File: src/rtl/controlador_vga.sv
// controlador_vga: VGA timing generator (640x480 @ 800x525 by default).
//
// Keeps a horizontal pixel counter h and a vertical line counter v and
// derives every output from them through one register stage, so all
// outputs move together on the same edge, one cycle after the counter
// state they describe.
//
// Ports
//   clk          in   pixel clock, rising edge
//   reset        in   synchronous, active-high
//   hsync        out  horizontal sync, level set by H_POL (0 = active-low)
//   vsync        out  vertical sync, level set by V_POL (0 = active-low)
//   disp_ena     out  high inside the visible area only
//   col [9:0]    out  visible column, 0 outside the visible area
//   row [8:0]    out  visible row, 0 outside the visible area
//   line_start   out  one-cycle pulse on the first pixel of each line
//   frame_start  out  one-cycle pulse on pixel (0,0) of each frame
module controlador_vga #(
  parameter int   H_VISIVEL = 640,
  parameter int   H_FP      = 16,
  parameter int   H_SYNC    = 96,
  parameter int   H_BP      = 48,
  parameter int   V_VISIVEL = 480,
  parameter int   V_FP      = 10,
  parameter int   V_SYNC    = 2,
  parameter int   V_BP      = 33,
  parameter logic H_POL     = 1'b0,
  parameter logic V_POL     = 1'b0
) (
  input  logic       clk,
  input  logic       reset,
  output logic       hsync,
  output logic       vsync,
  output logic       disp_ena,
  output logic [9:0] col,
  output logic [8:0] row,
  output logic       line_start,
  output logic       frame_start
);

  localparam int H_TOTAL = H_VISIVEL + H_FP + H_SYNC + H_BP;
  localparam int V_TOTAL = V_VISIVEL + V_FP + V_SYNC + V_BP;

  // Boundaries pre-sized to the 10-bit counters
  localparam logic [9:0] H_VIS_END  = 10'(H_VISIVEL);
  localparam logic [9:0] H_SYNC_BEG = 10'(H_VISIVEL + H_FP);
  localparam logic [9:0] H_SYNC_END = 10'(H_VISIVEL + H_FP + H_SYNC);
  localparam logic [9:0] H_LAST     = 10'(H_TOTAL - 1);
  localparam logic [9:0] V_VIS_END  = 10'(V_VISIVEL);
  localparam logic [9:0] V_SYNC_BEG = 10'(V_VISIVEL + V_FP);
  localparam logic [9:0] V_SYNC_END = 10'(V_VISIVEL + V_FP + V_SYNC);
  localparam logic [9:0] V_LAST     = 10'(V_TOTAL - 1);

  logic [9:0] h;
  logic [9:0] v;
  logic       visible;
  logic       h_sync_win;
  logic       v_sync_win;

  always_comb begin
    visible    = (h < H_VIS_END) && (v < V_VIS_END);
    h_sync_win = (h >= H_SYNC_BEG) && (h < H_SYNC_END);
    v_sync_win = (v >= V_SYNC_BEG) && (v < V_SYNC_END);
  end

  // Counters
  always_ff @(posedge clk) begin
    if (reset) begin
      h <= 10'd0;
      v <= 10'd0;
    end else if (h == H_LAST) begin
      h <= 10'd0;
      v <= (v == V_LAST) ? 10'd0 : v + 10'd1;
    end else begin
      h <= h + 10'd1;
    end
  end

  // Output register: describes the counter state of the previous cycle
  always_ff @(posedge clk) begin
    if (reset) begin
      hsync       <= ~H_POL;
      vsync       <= ~V_POL;
      disp_ena    <= 1'b0;
      col         <= 10'd0;
      row         <= 9'd0;
      line_start  <= 1'b0;
      frame_start <= 1'b0;
    end else begin
      hsync       <= h_sync_win ? H_POL : ~H_POL;
      vsync       <= v_sync_win ? V_POL : ~V_POL;
      disp_ena    <= visible;
      col         <= visible ? h : 10'd0;
      row         <= visible ? v[8:0] : 9'd0;
      line_start  <= (h == 10'd0);
      frame_start <= (h == 10'd0) && (v == 10'd0);
    end
  end

endmodule

File: config.mk
export PLATFORM = ihp-sg13g2
export DESIGN_NAME = controlador_vga
export DESIGN_NICKNAME = d
export VERILOG_FILES = /design/src/rtl/controlador_vga.sv
export SDC_FILE = /design/constraint.sdc
export NUM_CORES = 1
export LEC_CHECK = 0
export BUFFER_PORTS_ARGS = -buffer_cell sg13g2_buf_4
export CAP_MARGIN = 20
export CORE_UTILIZATION = 55
export CTS_BUF_LIST = sg13g2_buf_8
export CTS_CLUSTER_SIZE = 4
export DETAILED_ROUTE_END_ITERATION = 10
export PLACE_DENSITY = 0.79
export SLEW_MARGIN = 10
export SYNTH_ARGS = -nofsm -noshare
export SYNTH_HDL_FRONTEND = slang
export SYNTH_SLANG_ARGS = --single-unit
File: constraint.sdc
create_clock -name clk -period 2.85 [get_ports clk]
set_input_delay 0.285 -clock clk [delete_from_list [all_inputs] [get_ports clk]]
set_output_delay 0.285 -clock clk [all_outputs]
set_load 0.02 [all_outputs]
[Word level (Yosys, flattened, before mapping)]
Cells that the tools add are included.
Storage, ports and cells
  word-level logic and storage cells: 31
  register bits: 44
  output and inout port bits: 24
Cells by class
  reductions and logical operators: 8
  muxes and demuxes: 3
  bitwise gates (word level): 1
  equal/unequal tests: 2
  $lt $le $gt $ge: 6
  add/sub/neg operators: 2
Operators with widths (number)
  $add 10x1->10 const B: 2
  $eq 10x10->1 const B: 2
  $logic_not 10->1: 2
  $lt 10x10->1 const B: 2
  $lt 10x9->1 const B: 2
  $ge 10x10->1 const B: 1
  $ge 10x9->1 const B: 1
  $mux 10: 1
  $logic_and 1x1->1: 4
  $reduce_or 2->1: 2
  $mux 1: 2
  $not 1->1: 1

[Depth between registers and ports, before layout]
Gate-level depths: netlist (run 1).
  depth in word-level cells: 4
  mapped depth: 6

[Worst setup path before layout (run 1)]
Ideal clock, no wire load.
  path type: input -> register
  start: input port reset
  end: register col[7]
  setup time: 0.117 ns
  cell stages on the path: 6
  arrival time: 0.902 ns
  path slack: 1.831 ns
  cells stage by stage: buf_4 nor2_1 nand2_1 nor2_2 buf_8 and2_1
Between the ends
  longest elaborated chain between the ends: 1
RTL lines
  start, declared: line 31  | input logic reset,
  $reduce_or 2->1 (no source line)
  end signal, assigned: line 93  | col <= visible ? h : 10'd0;
  end, declared: line 35  | output logic [9:0] col,
Every way passes these cells.
A chain may end at the register's enable or synchronous reset.

[Worst setup path in the final report (run 1)]
  start: register h[9]
  end: register v[2]
Between the ends
  longest elaborated chain between the ends: 1
RTL lines
  start, declared: line 54  | logic [9:0] h;
  start signal, assigned: line 75  | h <= h + 10'd1;
  $eq 10x10->1: line 71  | end else if (h == H_LAST) begin
  end signal, assigned: line 73  | v <= (v == V_LAST) ? 10'd0 : v + 10'd1;
  end, declared: line 55  | logic [9:0] v;
Every way passes these cells.

==> results.md, run 1 <==
* Die Wd at 115 um
* Final WL at 5.40 mm
* Clk root buf: buf_8
* Number of fill cells at 255
* Core area at 0.00599 mm2
* FMAX at 0.789 GHz
* Clock input transition at the sequential cells of the worst setup and hold paths at 30 ps
* Library cells used by synthesis at 28
* Largest net degree at the start of global routing at 9
* R2R cell count at 6
* Leakage at 132 nW
* Via count at 1416
* Peak VDD IR at 1.88 mV
* Final setup skew at 4.43 ps
* Crit-path max FO at 8
* Hold buffers post-CTS at 0
* # nets final at 258
* MaxCap Viol Count at 0
* CP arrival at 1310 ps
* First-pass GRT wire length at 8.77 mm
* Post-synth top area cell: dfrbpq_1
* Count of cells along the worst hold path at 2
* Routability Congestion at 0.438
* Crit Path Class: register to register
* Post-CTS sizing at 0
* Worst slew pin tran at 271 ps
* Slew Viols, Final at 0
* Most Crowded Layer GR: Metal2
* Worst setup margin at 1580 ps
* Slew headroom at 89.2%
* FP Rows at 20
* Most used DFF post-synth: dfrbpq_1
* Finished Layout Cells at 258
* Layout area overhead at 23.8%
* Synthesized cell area at 0.00351 mm2
* Hold Path Class: input pin to register
* Ranking of synthesized cells by area: dfrbpq_1 61%, and2_1 4.6%, nor2_1 3.5%
* Total negative setup slack at 0 ps
* Pre-CTS setup slack at 1560 ps
* Metal4 Usage GRT at 0%
* Hpwl dp at 3.88 mm
* Crit start category: register
* Syn_area_per_cell at 19.7 um2
* DRC at 0
* Clock Latency Late Sink at 170 ps
* Die ar. at 0.0132 mm2
* Footprint of the multi-input gates at 0.00119 mm2
* Storage cell area at 0.00216 mm2
* Req. time, crit path at 2900 ps
* Cts bufs inserted at 9
* Crit end category: register
* Vias/cell at 5.49
* Max-fanout violation count at 0
* Share of layout cells above drive strength 1 at 14.3%
* FF+latch count, synth at 44
* Vias in the first global route at 1438
* Unrepaired setup endpoints after global routing: no
* CTS tree: built
* Number of top-level pins at 26
* Pre-antenna DRT Iters at 4
* Initial antenna violation count at 0
* Post-route minimum period at 1270 ps
* Global routing usage on Metal2 at 16.2%
* Commonest cells post-synth: 44 x dfrbpq_1, 18 x and2_1, 17 x nor2_1
* Post-route ant nets at 0
* Power Density at 291 mW/mm2
* Diodes inserted at 0
* Metal3 Track Usage GR at 9.67%
* Register area share after synthesis at 61.4%
* Aggregate global-route resource usage at 6.27%
* Post-CTS Setup Bufs at 0
* Total grt overflow at 0
* Tap Count at 0
* H-Tree Depth at 3
* Initial DRC count at 111
* Util after Layout at 72.6%
* Initial Utilization at 58.7%
* Ys Warns at 1
* Bufs on Longest Clock Path at 2
* Sinks on Clock Net at 44
* Port bufs at 25
* Status: finished, final reports clean
* Dominant cell by count in the synthesized netlist: dfrbpq_1
* Final setup fails at 0
* Period Utilization, post-route at 44.5%
* Final Hold Fails at 0
* Area share of the largest cell type after synthesis at 61.4%
* Wire length per cell at 20.9 um
* Cells after Synth at 178
* Die Y at 115 um
* Placed cell count at 245
==> power by group <==
group          internal (mW)  switching (mW)
sequential             0.842         0.00456
clock                  0.236           0.151
combinational         0.0119          0.0209
==> metrics by stage <==
step                hold WS, ps  area, um2  total power [mW]
floorplan                   284       3820             0.875
global placement            257       4120             0.885
detailed placement          258       4120             0.885
CTS                         261       4350              1.28
global route                261       4350              1.31
finish                      267       4350              1.27
==> sequential cells by signal (all words and copies together), names as in the netlist <==
signal and cells:
line_start 1, col 10, frame_start 1, hsync 1, h 10, v 10
disp_ena 1, vsync 1, row 9
==> critical path: stages, from the launching register on <==
cell and delay, ps:
dfrbpq_1 180, buf_1 160, and3_1 150, nand4_1 190, buf_1 190, o21ai_1 190, nor2_1 80
==> per-layer routing <==
layer	wire length, um	vias up
Metal5	0	-
Metal4	170	0
Metal3	2420	34
Metal2	2810	621
Metal1	-	761
==> cell usage in the layout, fill, tap and decap left out <==
| cell | Yosys | final |
|---|---|---|
| and3_1 | 3 | 3 |
| buf_8 | 3 | 9 |
| nor2_2 | 1 | 1 |
| a22oi_1 | 1 | 1 |
| and2_2 | 1 | 1 |
| buf_1 | 3 | 8 |
| tiehi | 1 | 44 |
| xor2_1 | 6 | 6 |
| inv_1 | 5 | 9 |
| nand4_1 | 8 | 8 |
| mux2_1 | 1 | 1 |
| nor2_1 | 17 | 17 |
| and2_1 | 18 | 18 |
| dfrbpq_1 | 44 | 44 |
| nor4_1 | 3 | 3 |
| buf_4 | 2 | 25 |
| and4_1 | 7 | 7 |
| o21ai_1 | 10 | 10 |
| nor3_1 | 7 | 7 |
| nor2b_1 | 3 | 3 |
| or2_1 | 1 | 1 |
| nand2_1 | 7 | 7 |
| or3_1 | 3 | 3 |
| xnor2_1 | 4 | 4 |
| nor3_2 | 1 | 1 |
| nand3_1 | 9 | 9 |
| a21oi_1 | 8 | 8 |
==> path summary, 6_finish.rpt <==
check / endpoint / from / slack (ps)
worst min-delay path: h[3]$_SDFF_PP0_ / reset / 270
worst max-delay path: v[2]$_SDFFE_PP0P_ / h[9]$_SDFF_PP0_ / 1580
worst min register to register: col[9]$_SDFF_PP0_ / h[9]$_SDFF_PP0_ / 270
worst max register to register: v[2]$_SDFFE_PP0P_ / h[9]$_SDFF_PP0_ / 1580
==> logic make-up (layout without fill, tap and decap cells) <==
| family | after synthesis | in the layout | share of synthesized area [%] |
|---|---|---|---|
| buffers and inverters | 14 | 51 | 4.49 |
| multiplexers | 1 | 1 | 0.517 |
| XOR/XNOR | 10 | 10 | 4.13 |
| flip-flops | 44 | 44 | 61.4 |
| AO/OA/AOI/OAI | 19 | 19 | 4.96 |
| other | 1 | 44 | 0.207 |
| AND/OR/NAND/NOR | 89 | 89 | 24.3 |
==> final cells by class <==
class                   instances  area share (%)
multi-input cells             119            27.4
inverters                       5           0.626
flip-flops and latches         44            49.6
repair buffers                 33            9.68
tie cells                      44            7.34
clock buffers                   9            4.88
clock inverters                 4           0.501
Note: power is estimated with default switching activity, not from simulation.
==> inputs of run 2 (changes only) <==
--- a/config.mk
+++ b/config.mk
@@ -5,6 +5,7 @@
 export SDC_FILE = /design/constraint.sdc
 export NUM_CORES = 1
 export LEC_CHECK = 0
+export ABC_AREA = 1
 export BUFFER_PORTS_ARGS = -buffer_cell sg13g2_buf_4
 export CAP_MARGIN = 20
 export CORE_UTILIZATION = 55
==> constraint.sdc (replaced) <==
create_clock -name clk -period 1.3 [get_ports clk]
set_input_delay 0.13 -clock clk [delete_from_list [all_inputs] [get_ports clk]]
set_output_delay 0.13 -clock clk [all_outputs]
set_load 0.02 [all_outputs]
==> run 2 against run 1 <==
Net effect: fmax increased by 11%; utilization increased by 1.3 points; clock-buffer cell count unchanged; synthesized cell count increased by 19%; sequential cell count unchanged; cell count increased by 14%; critical path depth increased by 1; worst setup slack got worse by 1400 ps; routed wire length decreased by 1.3%; critical endpoint is now v[9]$_SDFFE_PP0P_; largest cell class unchanged.
==> results.md, run 2 <==
* Aggregate global-route resource usage at 6.15% (-0.12 points)
* Cells after Synth at 211 (+19%)
* Post-CTS Setup Bufs at 0 (unchanged)
* Dominant cell by count in the synthesized netlist: dfrbpq_1
* Final Hold Fails at 0 (unchanged)
* MaxCap Viol Count at 0 (unchanged)
* Slew headroom at 87.5% (-1.7 points)
* Vias/cell at 5.07 (-7.6%)
* Initial Utilization at 58.3% (-0.37 points)
* Peak VDD IR at 11.0 mV (+480%)
* RR Startpoint: h[0]$_SDFF_PP0_
* Final WL at 5.33 mm (-1.3%)
* Crit-path max FO at 8 (unchanged)
* FF+latch count, synth at 44 (unchanged)
* Req. time, crit path at 1350 ps (-1550 ps)
* Max-fanout violation count at 0 (unchanged)
* Worst setup margin at 162 ps (-1420 ps)
* DRC at 0 (unchanged)
* Crit Path Class: register to register
* Metal3 WL post-DR at 2.52 mm (+4.3%)
* First-pass GRT wire length at 8.61 mm (-1.8%)
* Crit end category: register
* Clock Latency Late Sink at 170 ps (about the same)
* Sinks on Clock Net at 44 (unchanged)
* Ranking of synthesized cells by area: dfrbpq_1 62%, nor2_1 8.8%, nand2_1 7.3%
* Crit start category: register
* WHS Endpoint: v[2]$_SDFFE_PP0P_
* Min-Delay Startpoint: reset
* Unrepaired setup endpoints after global routing: no
* Bufs on Longest Clock Path at 2 (unchanged)
* Most frequent cells in the layout: 44 x dfrbpq_1, 44 x tiehi, 42 x nor2_1, 35 x nand2_1, 31 x inv_1
* Wire length per cell at 18.1 um (-14%)
* Register area share after synthesis at 62.1% (+0.77 points)
* Initial antenna violation count at 0 (unchanged)
* Hpwl dp at 4.21 mm (+8.5%)
* Vias in the first global route at 1543 (+7.3%)
* Final setup skew at 4.09 ps (-0.339 ps)
* R2R Path End: v[9]$_SDFFE_PP0P_
* WL Metal2 at 2.71 mm (-3.5%)
* Power Density at 629 mW/mm2 (+120%)
* Count of cells along the worst hold path at 2 (unchanged)
* Commonest cells post-synth: 44 x dfrbpq_1, 42 x nor2_1, 35 x nand2_1
* Area share of the largest cell type after synthesis at 62.1% (+0.77 points)
* Library cells used by synthesis at 16 (-43%)
* Power, Total at 2.77 mW (+120%)
* CP arrival at 1190 ps (-120 ps)
* Post-route minimum period at 1140 ps (-130 ps)
* Hold buffers post-CTS at 0 (unchanged)
* CTS tree: built
* Status: finished, final reports clean
* Number of top-level pins at 26 (unchanged)
* Leakage at 124 nW (-6.1%)
* Period Utilization, post-route at 87.5% (+43 points)
* # nets final at 295 (+14%)
* Pre-antenna DRT Iters at 4 (unchanged)
* Post-CTS sizing at 0 (unchanged)
* Number of fill cells at 268 (+5.1%)
* Core area at 0.00595 mm2 (-0.61%)
* Slew Viols, Final at 0 (unchanged)
* Top Registers: col (10), h (10), v (10)
* Final setup fails at 0 (unchanged)
* Total negative setup slack at 0 ps (unchanged)
* Diodes inserted at 0 (unchanged)
* Via count at 1496 (+5.6%)
* Pre-CTS setup slack at 175 ps (-1390 ps)
* Largest net degree at the start of global routing at 9 (unchanged)
* Die ar. at 0.0131 mm2 (-0.86%)
* Most used DFF post-synth: dfrbpq_1
* Metal4 wire length at 99 um (-42%)
* Post-route ant nets at 0 (unchanged)
* Cts bufs inserted at 9 (unchanged)
* Synthesized cell area at 0.00347 mm2 (-1.2%)
* Share of layout cells above drive strength 1 at 12.9% (-1.5 points)
* Total grt overflow at 0 (unchanged)
* Hold WS at 114 ps (-152 ps)
* Worst slew pin tran at 313 ps (+42.2 ps)
* Routability Congestion at 0.436 (-0.59%)
* Layout area overhead at 26.8%
* Post-synth top area cell: dfrbpq_1
* Clk root buf: buf_8
* FP Rows at 20 (unchanged)
* FMAX at 0.879 GHz (+11%)
* Register-to-register path setup slack at 160 ps (-1420 ps)
* Die Y at 114 um (-0.43%)
* Hold Path Class: input pin to register
* Initial DRC count at 56 (-50%)
* Ys Warns at 1 (unchanged)
* H-Tree Depth at 3 (unchanged)
* Clock input transition at the sequential cells of the worst setup and hold paths at 30 ps (about the same)
* Die Wd at 114 um (-0.43%)
* R2R cell count at 7 (+1)
* Port bufs at 25 (unchanged)
* Syn_area_per_cell at 16.4 um2 (-17%)
* Tap Count at 0 (unchanged)
==> run 2: how the worst max path moves through the flow <==
stage	slack (ps)	endpoint	startpoint
final	160	v[9]$_SDFFE_PP0P_	h[0]$_SDFF_PP0_
after global routing	10	v[9]$_SDFFE_PP0P_	h[0]$_SDFF_PP0_
after CTS	160	v[8]$_SDFFE_PP0P_	h[0]$_SDFF_PP0_
after detailed placement	170	v[9]$_SDFFE_PP0P_	h[0]$_SDFF_PP0_
after global placement	200	v[9]$_SDFFE_PP0P_	h[0]$_SDFF_PP0_
after floorplan	320	v[5]$_SDFFE_PP0P_	h[0]$_SDFF_PP0_
==> run 2: through the flow <==
stage          cell area [um2]  util (%)  instances
2_1_floorplan             3780         -        254
3_5_place_dp              4170      70.0        282
6_report                  4400      73.9        295
5_1_grt                   4400      73.9        295
4_1_cts                   4400      73.9        295
3_3_place_gp              4170      70.0        282
==> run 2: layer usage <==
metal | track usage, % | vias to the layer above | share of wire, %
Metal5 | 0 | - | 0
Metal4 | 0 | 0 | 1.9
Metal3 | 10.4 | 22 | 47
Metal2 | 14.7 | 653 | 51
Metal1 | - | 821 | -
==> run 2: cell families after synthesis <==
family	count (synthesis)	share of synthesized area, %
simple gates	124	29.0
compound gates	9	2.35
buf+inv	29	4.65
flops	44	62.1
xor+xnor	4	1.67
other cells	1	0.209
==> run 2: worst max-delay path, stage by stage, from the launching register on <==
cell and delay (ps):
dfrbpq_1 240, nand2_2 90, nor2_2 80, nand3_1 180, nor2_2 190, nand2_1 100
nand2_1 50, nor2b_1 100
==> run 2: final cells by class <==
class                   count  area [um2]  share of cell area (%)
tie cells                  44         319                    7.26
inverters                  27         147                    3.34
multi-input cells         137        1140                    26.0
flip-flops and latches     44        2160                    49.0
clock inverters             4        21.8                   0.495
repair buffers             30         399                    9.07
clock buffers               9         212                    4.82
==> run 2: power by group <==
group,switching (mW),internal [mW]
Sequential,0.00709,1.84
Combinational,0.0466,0.0238
Clock,0.329,0.517
==> inputs of run 3 (changes only) <==
--- a/config.mk
+++ b/config.mk
@@ -8,11 +8,11 @@
 export ABC_AREA = 1
 export BUFFER_PORTS_ARGS = -buffer_cell sg13g2_buf_4
 export CAP_MARGIN = 20
-export CORE_UTILIZATION = 55
+export CORE_UTILIZATION = 52
 export CTS_BUF_LIST = sg13g2_buf_8
 export CTS_CLUSTER_SIZE = 4
 export DETAILED_ROUTE_END_ITERATION = 10
-export PLACE_DENSITY = 0.79
+export PLACE_DENSITY = 0.78
 export SLEW_MARGIN = 10
 export SYNTH_ARGS = -nofsm -noshare
 export SYNTH_HDL_FRONTEND = slang
==> constraint.sdc (replaced) <==
create_clock -name clk -period 1 [get_ports clk]
set_input_delay 0.1 -clock clk [delete_from_list [all_inputs] [get_ports clk]]
set_output_delay 0.1 -clock clk [all_outputs]
set_load 0.02 [all_outputs]
==> run 3 against run 2 <==
Net effect: clock skew is essentially flat; sequential power grew 30%; sequential cell count is the same; sequential share of layout area shrank 2.2 points; clock-buffer cell count is the same; first-iteration DRC count grew 36%; largest cell class unchanged; power grew 31%; critical endpoint is now v[7]$_SDFFE_PP0P_; critical path type unchanged; die area grew 4.0%; utilization shrank 2.1 points; global-route usage is essentially flat.
==> results.md, run 3 (synthesis results as in run 2) <==
* Number of top-level pins at 26 (unchanged)
* Crit Path Class: register to register
* Period Utilization, post-route at 98.7% (+11 points)
* Cts bufs inserted at 9 (unchanged)
* Max-fanout violation count at 0 (unchanged)
* CP max stage delay at 190 ps (-50 ps)
* Slew Viols, Final at 0 (unchanged)
* Share of layout cells above drive strength 1 at 18.5% (+5.6 points)
* FP Rows at 21 (+5.0%)
* Clock input transition at the sequential cells of the worst setup and hold paths at 30 ps (about the same)
* Hold WS at 86.9 ps (-27.3 ps)
* Hold Path Class: input pin to register
* Initial Utilization at 53.9% (-4.4 points)
* Die ar. at 0.0136 mm2 (+4.0%)
* Final setup skew at 3.83 ps (-0.269 ps)
* Clock Latency Late Sink at 170 ps (about the same)
* Pre-antenna DRT Iters at 4 (unchanged)
* Power, Total at 3.63 mW (+31%)
* Final WL at 5.79 mm (+8.7%)
* Clk root buf: buf_8
* Initial antenna violation count at 0 (unchanged)
* Layout area overhead at 33.3%
* Unrepaired setup endpoints after global routing: yes
* Total negative setup slack at 0 ps (unchanged)
* Metal4 Usage GRT at 0.140% (+0.14 points)
* Most Crowded Layer GR: Metal2
* Most common library cell in the layout ignoring fill and taps: tiehi
* Final Hold Fails at 0 (unchanged)
* H-Tree Depth at 3 (unchanged)
* Util after Layout at 71.8% (-2.1 points)
* Critical-path top delay cell: dfrbpq_2
* Metal3 Track Usage GR at 10.1% (-0.34 points)
* Routability Congestion at 0.475 (+9.0%)
* Die Y at 117 um (+2.0%)
* FMAX at 1.01 GHz (+15%)
* Leakage at 142 nW (+15%)
* Placed cell count at 299 (+6.0%)
* Die Wd at 117 um (+2.0%)
* MaxCap Viol Count at 0 (unchanged)
* Crit-path max FO at 8 (unchanged)
* Crit path cell chain: nand2_2 -> nor2_2 -> nand3_1 -> buf_4 -> nor2_2 -> nand2_1 -> nand2_1 -> nor2b_1
* Most frequent cells in the layout: 44 x tiehi, 41 x dfrbpq_1, 39 x nor2_1, 30 x nand2_1, 29 x inv_1
* Wire length per cell at 18.4 um (+2.1%)
* Pre-CTS setup slack at -28.4 ps (-203 ps)
* First-pass GRT wire length at 9.25 mm (+7.4%)
* Vias/cell at 4.96 (-2.2%)
* CP arrival at 1030 ps (-160 ps)
* Diodes inserted at 0 (unchanged)
* Family with the most delay on the worst path: simple AND/OR/NAND/NOR gates
* Worst slew pin tran at 224 ps (-88.7 ps)
* Top Registers: col (10), h (10), v (10)
* Core area at 0.00644 mm2 (+8.2%)
* Status: finished, final reports clean
* Final setup fails at 0 (unchanged)
* Register-to-register path setup slack at 10 ps (-150 ps)
* Aggregate global-route resource usage at 6.11% (-0.045 points)
* Via count at 1558 (+4.1%)
* Design Area, Final at 0.00462 mm2 (+5.1%)
* Hpwl dp at 4.21 mm (about the same)
* Post-route ant nets at 0 (unchanged)
* Post-route minimum period at 987 ps (-151 ps)
* Vias in the first global route at 1627 (+5.4%)
* # nets final at 314 (+6.4%)
* Largest net degree at the start of global routing at 9 (unchanged)
* Crit start category: register
* Peak VDD IR at 4.92 mV (-55%)
* Slew headroom at 91.1% (+3.5 points)
* Crit end category: register
* Total grt overflow at 0 (unchanged)
* CTS tree: built
* Dpl cell area at 0.00431 mm2 (+3.6%)
* Bufs on Longest Clock Path at 2 (unchanged)
* Power Density at 784 mW/mm2 (+25%)
* Finished Layout Cells at 314 (+6.4%)
* Port bufs at 25 (unchanged)
* Tap Count at 0 (unchanged)
* Buf+Inv Stages, Crit Path at 1 (+1)
* Initial DRC count at 76 (+36%)
* Worst setup margin at 13.0 ps (-149 ps)
* DRC at 0 (unchanged)
* Req. time, crit path at 1050 ps (-300 ps)
* Sinks on Clock Net at 44 (unchanged)
* Global routing usage on Metal2 at 14.8% (+0.18 points)
run 3: worst register-to-register path, stage by stage, from the launching register on:
cell and delay (ps):
dfrbpq_2 190, nand2_2 60, nor2_2 60, nand3_1 80, buf_4 100, nor2_2 140, nand2_1 110, nand2_1 50
nor2b_1 80
run 3: path summary, 6_finish.rpt:
kind / startpoint / end / depth (start not counted)
worst max-delay path: h[1]$_SDFF_PP0_ / v[7]$_SDFFE_PP0P_ / 8
worst min-delay path: reset / v[3]$_SDFFE_PP0P_ / 2
worst max register to register: h[1]$_SDFF_PP0_ / v[7]$_SDFFE_PP0P_ / 8
worst min register to register: h[2]$_SDFF_PP0_ / col[2]$_SDFF_PP0_ / 2
run 3: power by group:
group          internal (mW)  total, mW  switching (mW)
Sequential              2.40       2.40         0.00630
Clock                  0.673       1.12           0.444
Combinational         0.0391      0.105          0.0662
run 3: final cells by class:
cell class              count  area, um2
tie cells                  44        319
flip-flops and latches     44       2160
multi-input cells         137       1190
clock inverters             4       21.8
inverters                  27        151
repair buffers             49        572
fillers                   294       1820
clock buffers               9        212
run 3: timing repair:
action	CTS	global route
gates resized for setup	2	14
setup buffers	1	1
pin swaps	2	5
setup endpoints to repair	8	27
gates cloned	0	0
hold buffers	0	0
run 3: layer usage:
metal | part of all wire, % | routed length [um]
Metal2 | 51 | 2980
Metal3 | 46 | 2660
Metal4 | 2.7 | 154
Metal5 | 0 | 0
